--- src/rtl/ultra_wide_bus_serializer.sv ---
// Captures one wide frame over valid/ready and streams it out as narrow beats
// with beat index and last flag; counts completed frames modulo 2^16.
module ultra_wide_bus_serializer #(
   parameter  int BUS_W     = 1024,
   parameter  int BEAT_W    = 32,
   parameter  int MSB_FIRST = 0,
   localparam int NUM_BEATS = BUS_W / BEAT_W,
   localparam int IDX_W     = $clog2(NUM_BEATS)
) (
   input  logic              main_clk_100mhz,
   input  logic              reset,
   input  logic [BUS_W-1:0]  in_bus,
   input  logic              in_valid,
   output logic              in_ready,
   output logic [BEAT_W-1:0] out_beat,
   output logic              out_valid,
   input  logic              out_ready,
   output logic              out_last,
   output logic [IDX_W-1:0]  out_index,
   output logic              busy,
   output logic [15:0]       frame_count
);

   localparam logic [0:0] ST_IDLE = 1'b0;
   localparam logic [0:0] ST_SEND = 1'b1;

   logic [0:0]        state_q, state_d;
   logic [BUS_W-1:0]  frame_q, frame_d;
   logic [IDX_W-1:0]  index_q, index_d;
   logic [15:0]       count_q, count_d;
   logic              send_s, last_s, hs_s, accept_s;
   logic [BEAT_W-1:0] beat_s;

   assign send_s   = (state_q == ST_SEND);
   assign last_s   = (index_q == IDX_W'(NUM_BEATS - 1));
   assign hs_s     = send_s & out_ready;
   // The out_ready -> in_ready path lets a new frame be taken on the last beat.
   assign in_ready = ~reset & (~send_s | (hs_s & last_s));
   assign accept_s = in_valid & in_ready;

   // Next-state, frame capture, beat index and frame counter
   always_comb begin
      state_d = state_q;
      frame_d = frame_q;
      index_d = index_q;
      count_d = count_q;
      case (state_q)
         ST_IDLE: begin
            if (accept_s) begin
               frame_d = in_bus;
               index_d = {IDX_W{1'b0}};
               state_d = ST_SEND;
            end else begin
               state_d = ST_IDLE;
            end
         end
         ST_SEND: begin
            if (hs_s && last_s) begin
               count_d = count_q + 16'd1;
               index_d = {IDX_W{1'b0}};
               if (accept_s) begin
                  frame_d = in_bus;
                  state_d = ST_SEND;
               end else begin
                  state_d = ST_IDLE;
               end
            end else if (hs_s) begin
               index_d = index_q + IDX_W'(1);
            end else begin
               index_d = index_q;
            end
         end
         default: begin
            state_d = ST_IDLE;
            index_d = {IDX_W{1'b0}};
         end
      endcase
   end

   // Beat selection from the held frame; zero whenever no beat is offered
   always_comb begin
      beat_s = {BEAT_W{1'b0}};
      if (!send_s) begin
         beat_s = {BEAT_W{1'b0}};
      end else if (MSB_FIRST != 0) begin
         beat_s = frame_q[(NUM_BEATS - 1 - int'(index_q)) * BEAT_W +: BEAT_W];
      end else begin
         beat_s = frame_q[int'(index_q) * BEAT_W +: BEAT_W];
      end
   end

   // State registers with synchronous reset
   always_ff @(posedge main_clk_100mhz) begin
      if (reset) begin
         state_q <= ST_IDLE;
         frame_q <= {BUS_W{1'b0}};
         index_q <= {IDX_W{1'b0}};
         count_q <= 16'd0;
      end else begin
         state_q <= state_d;
         frame_q <= frame_d;
         index_q <= index_d;
         count_q <= count_d;
      end
   end

   assign out_valid   = send_s;
   assign busy        = send_s;
   assign out_last    = send_s & last_s;
   assign out_index   = index_q;
   assign out_beat    = beat_s;
   assign frame_count = count_q;

endmodule

--- config.mk ---
export PLATFORM = ihp-sg13g2
export DESIGN_NAME = ultra_wide_bus_serializer
export DESIGN_NICKNAME = d
export VERILOG_FILES = /design/src/rtl/ultra_wide_bus_serializer.sv
export SDC_FILE = /design/constraint.sdc
export NUM_CORES = 2
export LEC_CHECK = 0
export ABC_AREA = 1
export BUFFER_PORTS_ARGS = -buffer_cell sg13g2_buf_2
export CORE_MARGIN = 17
export CORE_UTILIZATION = 61
export DETAILED_ROUTE_END_ITERATION = 12
export PLACE_DENSITY = 0.87
export SLEW_MARGIN = 10
export SYNTH_ARGS = -nofsm -noshare
export SYNTH_HDL_FRONTEND = slang
export SYNTH_SLANG_ARGS = --single-unit
--- constraint.sdc ---
create_clock -name main_clk_100mhz -period 4.8 [get_ports main_clk_100mhz]
set_input_delay 1.44 -clock main_clk_100mhz [delete_from_list [all_inputs] [get_ports main_clk_100mhz]]
set_output_delay 1.44 -clock main_clk_100mhz [all_outputs]
set_load 0.02 [all_outputs]
==> metrics.cfg <==
[clock_tree]
numCtsBuffers = 180
hold_buffers = 0
cts_sinks = 1046
clock_latency_ns = 0.41
cts_max_path_buffers = 4
cts_tree = built
clkTransAtPathRegs_ns = 0.02
htreeDepth = 5
clockRootBuffer = buf_16

[place]
dpl.hpwl_mm = 264.4
port-buffer-count = 1084
gp_congestion = 0.6638

[logic_synthesis]
synthDominantCellAreaShare_pct = 53.22
synth_area_leader_cell = dfrbpq_1
synthSimpleGateAreaFrac_pct = 23.01
yosys-top-cells-count = nand3_1, inv_1, dfrbpq_1, o21ai_1, nand2b_1
yosysMostFrequentCell = nand3_1
avgSynthCellArea_um2 = 14.79
synth_comb_area_leader = simple AND/OR/NAND/NOR gates
synthXorXnorAreaFrac_pct = 0.01508
synth-seq-area-share_pct = 53.22
ys_warn_count = 1
yosys-top-cells-area = dfrbpq_1, nand3_1, o21ai_1
synth-seq-cells = 1046
synth_compound_area_share_pct = 12.94
synthFlopType = dfrbpq_1
ys_types = 28
synthCells = 6508
synthesis.area_um2 = 96280
synth.area.mux_share_pct = 0

[floorplanning]
core_um2 = 156100
die_h_um = 431.3
dieArea_um2 = 186000
die_w_um = 431.3
taps = 0
ios = 1085
initial_core_util_pct = 61.70
row_count = 104

[sta]
setup_viol = 0
min_period_ns = 4.615
finalCritPeriodShare_pct = 96.15
drv_fanout = 1
fmax_mhz = 216.7
slew_headroom_pct = 74.17
rsz0062_at_grt = no
fin_skew_ns = 0.01415
drv_slew = 0
hold_violations = 0
fin_tns_setup_ns = 0
tightest_slew_ns = 0.6476

[worst_setup_path]
critPathLaunch = out_index[1]
cpPeakStageDelay_ns = 0.69
cp_num_buf_inv = 5
crit_fanout = 8
critPathArrivalTime_ns = 3.18
setup.worst_path.start_class = flop
cp-end-kind = output pin
worstReg2RegStart = out_index[2]
r2r_slack_ns = 1.62
crit_type = flop to output pin
cp.required_ns = 3.36
path_delay_family = buffers and inverters
crit_chain = inv_1, nor2_2, buf_4, buf_2, buf_1, a21oi_1, nand3_1, nand3_1, a221oi_1, buf_2
cpMaxStageDelayCell = a221oi_1

[drt]
wl_per_cell_um = 35.43
first_pass_iters = 5
vias = 57350
routed_wl_mm = 321.8
drc = 0
routed_via_density = 6.314
route.metal3.wl_mm = 140.3
dr.first_iter.drc_count = 6957
top_layer = Metal5
ant_nets = 0
metal2_length_mm = 135.9
route.metal4.wl_mm = 40.90

[finish]
final_nets = 10110
area_growth_syn_to_layout_pct = 28.29
drive_above_1_share_pct = 14.49
antennaDiodeCount = 0
fillers = 5986

[grt]
grt_pass1_wl_mm = 445.0
grt_usage_pct = 21.39
antenna_found_initial = 1
grt_pass1_vias = 54470
grt_max_degree = 17
overflow = 0

[pwr]
p_leak_uw = 2.961
powerDensity_nw_per_um2 = 190.2
peakVddDrop_uv = 8922
power_uw = 23490

[worst_hold_path]
min_path_type = flop to flop
min_from = frame_q[703]

[outcome]
failed_checks = max-fanout violations
run_status = finished with violations

[job]
maxCapViolations = 0

-- repair_timing --
| action | 4_1_cts | 5_1_grt |
|---|---|---|
| setup buffers | 0 | 2 |
| endpoints found under the setup margin | 1 | 1 |
| resized for setup | 1 | 1 |
| pin swaps | 2 | 3 |
-- cell usage in the layout, fill, tap and decap left out, types with 2 or more instances in the layout --
master,Yosys,final
a21oi_1,237,237
a221oi_1,9,9
a22oi_1,78,78
and2_1,19,19
buf_1,305,798
buf_16,0,183
buf_2,255,1111
buf_4,7,2
buf_8,2,5
dfrbpq_1,1046,1045
inv_1,1050,1050
nand2_1,191,191
nand2_2,4,4
nand2b_1,510,510
nand3_1,1661,1661
nand4_1,3,3
nor2_1,67,66
nor2_2,1,2
nor2b_1,4,4
nor3_1,19,19
nor3_2,4,4
o21ai_1,1029,1029
tiehi,1,1046
-- power breakdown --
part	switching (uW)	internal [uW]
registers	306	12600
clock network	2820	5550
logic	1450	774
-- cell families (layout without fill, tap and decap cells) --
kind of cell	after synthesis	after routing
simple gates	2487	2487
buf+inv	1620	3151
compound gates	1353	1353
flops	1046	1046
other cells	1	1046
xor+xnor	1	1
-- path summary, 6_finish.rpt --
check	to	cells past startpoint
max	out_beat[11]	10
min	frame_q[703]	2
max reg2reg	frame_q[189]	15
min reg2reg	frame_q[703]	2
-- stage by stage --
step,area (um^2),instances,hold WS [ns],setup WS [ns],utilization (%)
floorplan,103900,7553,0.2692,1.632,-
global placement,115200,8898,0.2796,0.4323,73.82
detailed placement,115200,8898,0.2831,0.3899,73.82
CTS,123500,9082,0.2911,0.06497,79.14
global route,123500,9084,0.3011,0.06279,79.15
finish,123500,9084,0.2917,0.1847,79.15
-- metal layers --
| metal | up-vias | track usage, % |
|---|---|---|
| Metal4 | 211 | 4.756 |
| Metal1 | 26410 | - |
| Metal2 | 26480 | 47.95 |
| Metal5 | - | 0.8565 |
| Metal3 | 4246 | 33.66 |
-- tightest hold or removal path, stage by stage, from the launching register on --
cell,delay [ns]
dfrbpq_1,0.17
nand3_1,0.05
o21ai_1,0.04
-- final cells by class --
type                            count  area [um^2]  area share (%)
Tie cell                         1046         7591           6.146
Clock buffer                      183         8301           6.720
Sequential cell                  1046        51240           41.49
Timing Repair Buffer             1916        16020           12.97
Multi-Input combinational cell   3841        34640           28.04
Clock inverter                      1        7.258        0.005876
Inverter                         1051         5726           4.636
-- state kept, by name (all words and copies together) (netlist names) --
signal	cells
busy	1
frame_q	1024
frame_count	16
out_index	5
Note: power is estimated with default switching activity, not from simulation.
